File: config.mk
export PLATFORM = ihp-sg13g2
export DESIGN_NAME = bus_arbiter_flat
export DESIGN_NICKNAME = d
export VERILOG_FILES = /design/src/rtl/bus_arbiter_if.sv /design/src/rtl/bus_arbiter.sv /design/src/flat_wrapper.sv
export SDC_FILE = /design/constraint.sdc
export NUM_CORES = 1
export LEC_CHECK = 0
export ABC_AREA = 1
export BUFFER_PORTS_ARGS = -buffer_cell sg13g2_buf_2
export CORE_MARGIN = 20
export CORE_UTILIZATION = 55
export DETAILED_ROUTE_END_ITERATION = 6
export PLACE_DENSITY = 0.75
export SYNTH_ARGS = -nofsm -noshare
export SYNTH_HDL_FRONTEND = slang
export SYNTH_SLANG_ARGS = --single-unit
export TNS_END_PERCENT = 1
File: constraint.sdc
create_clock -name clock -period 3.5 [get_ports clock]
set_input_delay 0.175 -clock clock [delete_from_list [all_inputs] [get_ports clock]]
set_output_delay 0.175 -clock clock [all_outputs]
set_load 0.02 [all_outputs]
File: src/rtl/bus_arbiter_if.sv
// ---------------------------------------------------------------------------
// bus_arbiter_if
//   Groups the request/grant signals between the control unit's per-source
//   bus-drive requests and the round-robin bus arbiter.
//
//   Signals:
//     req         N      per-source bus request (level-sensitive)
//     lock        1      current grantee keeps the bus while its req stays high
//     grant       N      registered one-hot grant, all-zero when idle
//     sel         SEL_W  registered binary index of the grant bit, 0 when idle
//     busy        1      any grant bit set; qualifies sel
//     timeout_err 1      one-cycle pulse on forced revocation
//
//   Modports:
//     master : requester side (drives req/lock, observes grant side)
//     slave  : arbiter side (observes req/lock, drives grant side)
// ---------------------------------------------------------------------------
interface bus_arbiter_if #(
  parameter int N     = 24,
  parameter int SEL_W = 5
);
  logic [N-1:0]     req;
  logic             lock;
  logic [N-1:0]     grant;
  logic [SEL_W-1:0] sel;
  logic             busy;
  logic             timeout_err;

  modport master (
    output req, lock,
    input  grant, sel, busy, timeout_err
  );

  modport slave (
    input  req, lock,
    output grant, sel, busy, timeout_err
  );
endinterface

File: src/rtl/bus_arbiter.sv
// ---------------------------------------------------------------------------
// bus_arbiter
//   Round-robin arbiter for the single internal datapath bus. Up to N sources
//   (R0-R15, HI, LO, ZHI, ZLO, PC, MDR, InPort, C -> select codes 0..23)
//   compete; the winner's one-hot grant and binary select code are registered.
//   A grantee may keep the bus across cycles with lock while its req stays
//   high. On release the pointer moves to owner+1, so the old owner becomes
//   lowest priority, and the next winner is granted on the same edge.
//
//   Ports:
//     clock  single clock, rising edge
//     clear  synchronous active-high reset
//     bus    bus_arbiter_if.slave (req, lock in; grant, sel, busy,
//            timeout_err out)
//
//   Optional feature (macro BUS_ARB_TIMEOUT_EN):
//     defined   : a hold counter limits a locked grant to MAX_HOLD cycles;
//                 the grant is then revoked, the bus rearbitrated from
//                 owner+1 and timeout_err pulses for one cycle.
//     undefined : no counter, locked grants are held indefinitely and
//                 timeout_err is tied low.
// ---------------------------------------------------------------------------
module bus_arbiter #(
  parameter int N        = 24,
  parameter int SEL_W    = 5,
  parameter int MAX_HOLD = 8
) (
  input  logic          clock,
  input  logic          clear,
  bus_arbiter_if.slave  bus
);

  // Elaboration-time parameter sanity checks.
  generate
    if ((1 << SEL_W) < N) begin : g_bad_sel_w
      $error("bus_arbiter: SEL_W too small for N");
    end
    if (MAX_HOLD < 1) begin : g_bad_max_hold
      $error("bus_arbiter: MAX_HOLD must be >= 1");
    end
  endgenerate

  typedef enum logic {
    IDLE  = 1'b0,
    GRANT = 1'b1
  } state_t;

  // (a + b) mod N for a < N and 0 <= b < N.
  function automatic logic [SEL_W-1:0] wrap_add(input logic [SEL_W-1:0] a, input int b);
    int s;
    s = int'(a) + b;
    if (s >= N) s = s - N;
    return SEL_W'(s);
  endfunction

  state_t           state_reg, state_next;
  logic [SEL_W-1:0] g_reg, g_next;
  logic [SEL_W-1:0] ptr_reg, ptr_next;
  logic [N-1:0]     grant_reg, grant_next;
  logic [SEL_W-1:0] sel_reg, sel_next;
  logic             busy_reg, busy_next;
  logic             terr_reg, terr_next;

`ifdef BUS_ARB_TIMEOUT_EN
  localparam int               CNT_W   = $clog2(MAX_HOLD + 1);
  localparam logic [CNT_W-1:0] MAX_CNT = CNT_W'(MAX_HOLD);
  logic [CNT_W-1:0] cnt_reg, cnt_next;
  logic             expired;
`endif

  // ------------------------------------------------------------------------
  // Rotating-priority search. While a grant is active the only arbitration
  // that matters is the release one, which starts at owner+1; in IDLE it
  // starts at the stored pointer. Muxing the start point lets one search
  // serve both cases.
  // ------------------------------------------------------------------------
  logic [SEL_W-1:0] arb_ptr;
  logic [N-1:0]     rot_req;
  logic [SEL_W-1:0] win_off;
  logic [SEL_W-1:0] win_idx;
  logic             win_found;

  assign arb_ptr = (state_reg == GRANT) ? wrap_add(g_reg, 1) : ptr_reg;

  // rot_req[k] is the request of the source k places after the pointer.
  genvar gi;
  generate
    for (gi = 0; gi < N; gi++) begin : g_rotate
      assign rot_req[gi] = bus.req[wrap_add(arb_ptr, gi)];
    end
  endgenerate

  // Lowest set offset wins; scanning downward lets the last hit win.
  always_comb begin
    win_found = 1'b0;
    win_off   = '0;
    for (int k = N - 1; k >= 0; k--) begin
      if (rot_req[k]) begin
        win_found = 1'b1;
        win_off   = SEL_W'(k);
      end
    end
  end

  assign win_idx = wrap_add(arb_ptr, int'(win_off));

  // ------------------------------------------------------------------------
  // State register
  // ------------------------------------------------------------------------
  always_ff @(posedge clock) begin
    if (clear) begin
      state_reg <= IDLE;
      g_reg     <= '0;
      ptr_reg   <= '0;
      grant_reg <= '0;
      sel_reg   <= '0;
      busy_reg  <= 1'b0;
      terr_reg  <= 1'b0;
`ifdef BUS_ARB_TIMEOUT_EN
      cnt_reg   <= '0;
`endif
    end else begin
      state_reg <= state_next;
      g_reg     <= g_next;
      ptr_reg   <= ptr_next;
      grant_reg <= grant_next;
      sel_reg   <= sel_next;
      busy_reg  <= busy_next;
      terr_reg  <= terr_next;
`ifdef BUS_ARB_TIMEOUT_EN
      cnt_reg   <= cnt_next;
`endif
    end
  end

  // ------------------------------------------------------------------------
  // Next-state / output logic
  // ------------------------------------------------------------------------
  logic hold;

  always_comb begin
    state_next = state_reg;
    g_next     = g_reg;
    ptr_next   = ptr_reg;
    grant_next = grant_reg;
    sel_next   = sel_reg;
    busy_next  = busy_reg;
    terr_next  = 1'b0;
    hold       = 1'b0;
`ifdef BUS_ARB_TIMEOUT_EN
    cnt_next   = cnt_reg;
    // A locked owner that has used up its budget is forcibly revoked; if its
    // req drops on the same edge the revocation is still reported.
    expired    = bus.lock && (cnt_reg >= MAX_CNT);
`endif

    case (state_reg)
      IDLE: begin
        if (win_found) begin
          state_next = GRANT;
          g_next     = win_idx;
          grant_next = {{(N-1){1'b0}}, 1'b1} << win_idx;
          sel_next   = win_idx;
          busy_next  = 1'b1;
`ifdef BUS_ARB_TIMEOUT_EN
          cnt_next   = CNT_W'(1);
`endif
        end
      end

      GRANT: begin
`ifdef BUS_ARB_TIMEOUT_EN
        hold = bus.req[g_reg] && bus.lock && !expired;
`else
        hold = bus.req[g_reg] && bus.lock;
`endif
        if (hold) begin
`ifdef BUS_ARB_TIMEOUT_EN
          if (cnt_reg < MAX_CNT) cnt_next = cnt_reg + CNT_W'(1);
`endif
        end else begin
          // Release: old owner drops to lowest priority, regrant without a
          // bubble if anyone (including the old owner) is still asking.
          ptr_next = wrap_add(g_reg, 1);
`ifdef BUS_ARB_TIMEOUT_EN
          terr_next = expired;
`endif
          if (win_found) begin
            g_next     = win_idx;
            grant_next = {{(N-1){1'b0}}, 1'b1} << win_idx;
            sel_next   = win_idx;
            busy_next  = 1'b1;
`ifdef BUS_ARB_TIMEOUT_EN
            cnt_next   = CNT_W'(1);
`endif
          end else begin
            state_next = IDLE;
            grant_next = '0;
            sel_next   = '0;
            busy_next  = 1'b0;
`ifdef BUS_ARB_TIMEOUT_EN
            cnt_next   = '0;
`endif
          end
        end
      end

      default: begin
        state_next = IDLE;
        grant_next = '0;
        sel_next   = '0;
        busy_next  = 1'b0;
      end
    endcase
  end

  assign bus.grant       = grant_reg;
  assign bus.sel         = sel_reg;
  assign bus.busy        = busy_reg;
  assign bus.timeout_err = terr_reg;

endmodule
File: src/flat_wrapper.sv
// flat-port wrapper written by rule: the top's interface ports become plain ports
module bus_arbiter_flat 
#(
  parameter int N        = 24,
  parameter int SEL_W    = 5,
  parameter int MAX_HOLD = 8
)
  (clock, clear, bus_req, bus_lock, bus_grant, bus_sel, bus_busy, bus_timeout_err);
  bus_arbiter_if #(.N(N), .SEL_W(SEL_W)) bus_i ();
  input  logic clock;
  input  logic clear;
  input wire logic [$bits(bus_i.req)-1:0] bus_req;
  input wire logic [$bits(bus_i.lock)-1:0] bus_lock;
  output wire logic [$bits(bus_i.grant)-1:0] bus_grant;
  output wire logic [$bits(bus_i.sel)-1:0] bus_sel;
  output wire logic [$bits(bus_i.busy)-1:0] bus_busy;
  output wire logic [$bits(bus_i.timeout_err)-1:0] bus_timeout_err;
  assign bus_i.req = bus_req;
  assign bus_i.lock = bus_lock;
  assign bus_grant = bus_i.grant;
  assign bus_sel = bus_i.sel;
  assign bus_busy = bus_i.busy;
  assign bus_timeout_err = bus_i.timeout_err;
  bus_arbiter #(.N(N), .SEL_W(SEL_W), .MAX_HOLD(MAX_HOLD)) u_core (.clock(clock), .clear(clear), .bus(bus_i));
endmodule
; ---- Word-level counts from Yosys, hierarchy flattened
; Cells that the tools add are included.
[word_totals]
regBits = 41
output_inout_bits = 31
inputBits = 27
[op_classes]
mux = 142
eq_ne = 2
bitwise_logic = 2
order_cmp = 51
n_addsub = 51
n_shift = 1
n_reduce_logical = 3
[op_table]
columns = cell, count
row1 = 5-bit two-way mux, 56
row2 = 6-bit by 5-bit >= comparator with 1-bit output (second input constant), 25
row3 = 5-bit by 6-bit < comparator with 1-bit output (second input constant), 25
row4 = 1-bit binary-select mux with 5-bit select, 25
row5 = 5-bit by 4-bit subtractor with 5-bit output (second input constant), 25
row6 = 24-bit two-way mux, 3
row7 = 1-bit two-way mux, 53
row8 = 5-bit by 4-bit adder with 6-bit output (second input constant), 8
row9 = 5-bit by 5-bit adder with 6-bit output (second input constant), 8
row10 = 24-bit one-hot mux with 2 select lines, 1
row11 = 5-bit by 3-bit adder with 6-bit output (second input constant), 4
row12 = 1-bit by 5-bit left shift with 24-bit output (first input constant), 1
row13 = 5-bit one-hot mux with 2 select lines, 2
row14 = 5-bit by 1-bit adder with 6-bit output (second input constant), 2
row15 = 5-bit by 2-bit adder with 6-bit output (second input constant), 2
row16 = 5-bit by 5-bit adder with 6-bit output, 1
row17 = 5-bit >= comparator (second input constant), 1
row18 = 5-bit subtractor (second input constant), 1
row19 = 1-bit one-hot mux with 2 select lines, 2
row20 = 2-bit AND reduction, 2
row21 = 2-bit by 1-bit inequality test with 1-bit output (second input constant), 1
row22 = 2-bit inequality test (second input constant), 1
row23 = 1-bit NOT, 2
row24 = 1-bit logical AND, 1

; ---- Logic depth before layout (Yosys ltp)
[logic_depth]
ltp_word = 40
mapped_depth = 51

; ---- Least setup slack after synthesis
; OpenSTA, ideal clock, no wires.
[synth_path]
kind = reg-to-reg
startpoint = register u_core.g_reg[1]
endpoint = register u_core.grant_reg[20], in the netlist u_core.bus.grant[20]
stages_incl_launch_ff = 43
t_required_ps = 3374
setup_ps = 126
synth_period_minus_slack_ps = 3149
t_arrival_ps = 3023
slack_ps = 351
cell_sequence = dfrbpq_1 > buf_16 > nand2_2 > xnor2_1 > a21oi_2 > buf_4 > nand2_2 > nand2_2 > buf_4 > o21ai_1 > nor2_1 > nor3_1 > nor2b_2 > nand2_2 > nand2_2 > nand2_1 > nand2_1 > nand2_1 > [... 7 more ...] > nand2_2 > nand2_2 > nand2_2 > nand2_2 > nand2_2 > nand2_2 > nand2_2 > nand2_2 > nand2_2 > nand4_1 > nand3_1 > nand2_2 > o21ai_1 > nand3_1 > buf_4 > a21oi_2 > nand3_1 > a21oi_1
[synth_via]
elab_chain_len = 40
[synth_lines]
columns = item, line_no
row1 = "start, declared", bus_arbiter.sv:57  ; logic [SEL_W-1:0] g_reg, g_next;
row2 = "start signal, assigned", bus_arbiter.sv:124  ; g_reg <= g_next;
row3 = 5-bit by 1-bit adder with 6-bit output, bus_arbiter.sv:51  ; s = int'(a) + b;
row4 = 5-bit by 4-bit subtractor with 5-bit output or 6-bit by 5-bit >= comparator with 1-bit output (tied branches), --
row5 = 5-bit two-way mux, --
row6 = 5-bit two-way mux, bus_arbiter.sv:83  ; assign arb_ptr = (state_reg == GRANT) ? wrap_add(g_reg, 1) : ptr_reg;
row7 = 5-bit by 5-bit adder with 6-bit output, bus_arbiter.sv:51
row8 = 5-bit by 4-bit subtractor with 5-bit output or 6-bit by 5-bit >= comparator with 1-bit output (tied branches), bus_arbiter.sv:52  ; if (s >= N) s = s - N;
row9 = 5-bit two-way mux, bus_arbiter.sv:52
row10 = 1-bit binary-select mux with 5-bit select, bus_arbiter.sv:89  ; assign rot_req[gi] = bus.req[wrap_add(arb_ptr, gi)];
row11 = 1-bit two-way mux (not written as such), bus_arbiter.sv:89
row12 = 5-bit two-way mux (24 in series), bus_arbiter.sv:98  ; if (rot_req[k]) begin
row13 = 5-bit by 5-bit adder with 6-bit output, bus_arbiter.sv:51
row14 = 5-bit by 4-bit subtractor with 5-bit output or 6-bit by 5-bit >= comparator with 1-bit output (tied branches), bus_arbiter.sv:52
row15 = 5-bit two-way mux, bus_arbiter.sv:52
row16 = 1-bit by 5-bit left shift with 24-bit output, "bus_arbiter.sv:162, bus_arbiter.sv:190"
row17 = 24-bit two-way mux, bus_arbiter.sv:188  ; if (win_found) begin
row18 = 24-bit two-way mux, bus_arbiter.sv:177  ; if (hold) begin
row19 = 24-bit one-hot mux with 2 select lines, bus_arbiter.sv:157  ; case (state_reg)
row20 = "end signal, assigned", bus_arbiter.sv:126  ; grant_reg <= grant_next;
row21 = "end, declared", bus_arbiter.sv:59  ; logic [N-1:0] grant_reg, grant_next;
; Parallel ways exist; a longest one is shown, timed or not. The select of a mux whose other input is x is not followed.
; A chain may end at the register's enable or synchronous reset.

; ---- Worst setup path after layout
[layout_path]
startpoint = register u_core.state_reg
endpoint = register u_core.g_reg[4]
[layout_via]
elab_chain_len = 36
[layout_lines]
columns = item, line_no
row1 = "start, declared", bus_arbiter.sv:56  ; state_t state_reg, state_next;
row2 = "start signal, assigned", bus_arbiter.sv:123  ; state_reg <= state_next;
row3 = 5-bit two-way mux, bus_arbiter.sv:83
row4 = 5-bit by 5-bit adder with 6-bit output, bus_arbiter.sv:51
row5 = 5-bit by 4-bit subtractor with 5-bit output or 6-bit by 5-bit >= comparator with 1-bit output (tied branches), bus_arbiter.sv:52
row6 = 5-bit two-way mux, bus_arbiter.sv:52
row7 = 1-bit binary-select mux with 5-bit select, bus_arbiter.sv:89
row8 = 1-bit two-way mux (not written as such), bus_arbiter.sv:89
row9 = 5-bit two-way mux (24 in series), bus_arbiter.sv:98
row10 = 5-bit by 5-bit adder with 6-bit output, bus_arbiter.sv:51
row11 = 5-bit by 4-bit subtractor with 5-bit output or 6-bit by 5-bit >= comparator with 1-bit output (tied branches), bus_arbiter.sv:52
row12 = 5-bit two-way mux, bus_arbiter.sv:52
row13 = 5-bit two-way mux, "bus_arbiter.sv:159, bus_arbiter.sv:188"
row14 = 5-bit two-way mux, bus_arbiter.sv:177
row15 = 5-bit one-hot mux with 2 select lines, bus_arbiter.sv:157
; Parallel ways exist; a longest one is shown, timed or not. The select of a mux whose other input is x is not followed.

==> reports/metrics.cfg <==
[pwr]
p_int_mw = 1.85
switchingPower_mw = 1.63
power_density_nw_per_um2 = 341
power_frac_seq_pct = 22.7
power.total_mw = 3.49
p_sw_share_pct = 46.8
clkPwrFrac_pct = 5.9
p_leak_nw = 311
combPwrFrac_pct = 71.3
ir_drop_v = 0.0108

[global_route]
grt_max_degree = 9
grt_pass1_vias = 5228
grt-ovfl-total = 0
antenna_found_initial = 0
grt_pass1_wl_um = 30800
grt.total_usage_pct = 9.76

[die]
taps = 0
ioPinCount = 58
core_area_sq_um = 14400
initial_utilization_pct = 58.0
die_h_um = 163
dieArea_sq_um = 26700
rows = 31
die_x_um = 163

[outcome]
violations = setup timing
status = finished with violations

[placement]
place_congestion = 0.546
dp_slack_ns = -0.190
dpl_cell_area_sq_um = 9350
dp_hpwl_um = 16100
numPortBuffers = 56

[cts]
cts.sinks = 41
htreeDepth = 3
cts_buffers = 9
clock_latency_ns = 0.22
clk_path_buf_depth = 2
clk_pin_slew_worst_paths_ns = 0.04
cts_tree = built
cts-hold-fix-buffers = 0
cts_root_buf = buf_4

[logic_synthesis]
yosys.area.top_type_share_pct = 24.0
yosys.area.top_type = dfrbpq_1
yosysUniqueCellTypes = 34
synth_seq_cells = 41
yosysSeqAreaShare_pct = 24.0
synth_area_sq_um = 8360
synth_area_leaders = dfrbpq_1, nand2_1, a21oi_1
synthCells = 765
yosys_warnings = 1
avgSynthCellArea_sq_um = 10.9

[sta]
layout_setup_ws_ns = -0.0941
maxSlewViolCount = 0
finClkSkew_ns = 0.00479
whs_ns = 0.0999
final.min_clock_period_ns = 3.59
rsz0062_at_grt = true
max_freq_ghz = 0.278
period_share_pct = 103
timing.slew.headroom_pct = 88.3
worst_pin_slew_ns = 0.294
finalHoldViolCount = 0
drv_fanout = 0
finalSetupViolCount = 22

[worst_setup_path]
endpoint_kind = flop
path_class = flop to flop
path_max_fanout = 8
critPathRequiredTime_ns = 3.61
slowest_delay_ns = 0.24
crit_top_cell = nand2_2
critPathLaunchType = flop
cpMaxStageDelayCell = dfrbpq_1
crit_arrival_ns = 3.70

[flow_run]
cap_violations = 0

[drt]
via_count = 5626
firstDrtPassIters = 5
wire_per_inst_um = 20.3
detail-route-antenna-nets = 0
drt-initial-drc-count = 410
routed_via_density = 5.76
routed_wl_um = 19900
drc = 0

[cells_and_area]
fin_nets = 999
fin_area_sq_um = 10200
area_delta_synth_final_pct = 22.3
diodes = 0
layout-drive-gt1-share_pct = 19.4
num-fill-cells = 773
largest_reg_flops = 24

[min_path]
min_path_type = input port to flop

[worst max-delay path, delay by kind of cell, from the launching register on]
| family | cells | cell delay, ns |
|---|---|---|
| AO/OA/AOI/OAI | 2 | 0.15 |
| buffers and inverters | 7 | 0.75 |
| flip-flops | 1 | 0.24 |
| AND/OR/NAND/NOR | 37 | 2.34 |
[synth_stat cells]
master,instances
nand2_1,213
and3_1,1
nor2_1,41
or2_1,1
nor2b_1,26
a221oi_1,4
nand2b_1,20
buf_4,10
xor2_1,3
nand4_1,13
a21oi_1,79
tielo,1
inv_4,2
buf_16,1
nand2_2,35
buf_8,6
a21o_1,7
buf_2,7
buf_1,13
nor3_1,3
nand3_1,54
a22oi_1,11
dfrbpq_1,41
nor2b_2,5
xnor2_1,7
a21oi_2,2
and2_1,13
nand3b_1,1
inv_2,5
inv_1,55
tiehi,1
o21ai_1,73
nor2_2,7
mux2_1,4
[stage by stage]
step | setup TNS [ns] | utilization [%] | cells
floorplan | 0 | - | 805
global placement | 0 | 64.9 | 909
detailed placement | -3.28 | 64.9 | 909
CTS | -0.00493 | 67.7 | 945
global route | -9.00 | 71.0 | 977
finish | -1.12 | 71.0 | 977
[metal layers]
layer   vias to the layer above  track usage, %  routed length, um
Metal1                     2913               -                  -
Metal2                     2473            24.1               9900
Metal3                      233            15.7               8700
Metal4                        7           0.224               1230
Metal5                        -               0                 30
[path summary, 6_finish.rpt]
path | startpoint | to | slack, ns | cells past startpoint
setup / recovery | u_core.state_reg | u_core.g_reg[4] | -0.09 | 46
hold / removal | clear | u_core.state_reg | 0.1 | 2
setup reg to reg | u_core.state_reg | u_core.g_reg[4] | -0.09 | 46
hold reg to reg | u_core.ptr_reg[2] | u_core.ptr_reg[2] | 0.30 | 2
[placed cells by master (no fill, tap or decap), types with 20 or more instances in the layout]
cell / count
inv_1: 61
o21ai_1: 73
nand3_1: 54
buf_1: 105
nand2_1: 194
nand2_2: 54
tiehi: 41
nor2_1: 35
a21oi_1: 73
dfrbpq_1: 38
nor2b_1: 25
buf_2: 72
nand2b_1: 20
[repair_timing]
action	4_1_cts	5_1_grt
endpoints found under the setup margin	27	32
resized for setup	18	50
pin swaps	13	44
endpoints found under the hold margin	0	0
setup buffers	20	34
[power groups by stage]
| stage | registers, mW | clock network [mW] | logic, mW |
|---|---|---|---|
| 6_report | 0.792 | 0.206 | 2.49 |
| 3_5_place_dp | 0.800 | 0 | 2.15 |
| 3_3_place_gp | 0.797 | 0 | 2.09 |
| 5_1_grt | 0.799 | 0.232 | 2.73 |
| 2_1_floorplan | 0.810 | 0 | 1.61 |
| 4_1_cts | 0.793 | 0.213 | 2.24 |
[logic make-up (layout without fill, tap and decap cells)]
family / after synthesis / in the layout / share of synthesized area [%]
xor gates and xnor gates: 10 / 10 / 1.74
other: 2 / 42 / 0.174
buffers and inverters: 99 / 271 / 10.1
AOI/OAI and AO/OA: 176 / 176 / 20.0
DFF: 41 / 41 / 24.0
muxes: 4 / 4 / 0.869
and+or+nand+nor: 433 / 433 / 43.0
[final cells by class]
type | instances | area, sq um | area share [%]
Tie cell | 42 | 305 | 2.98
Multi-Input combinational cell | 623 | 5620 | 55.0
Clock inverter | 7 | 38.1 | 0.373
Timing Repair Buffer | 193 | 1760 | 17.2
Sequential cell | 41 | 2010 | 19.7
Clock buffer | 9 | 131 | 1.28
Inverter | 62 | 359 | 3.51
No activity file was read; power rests on OpenSTA's default activity.
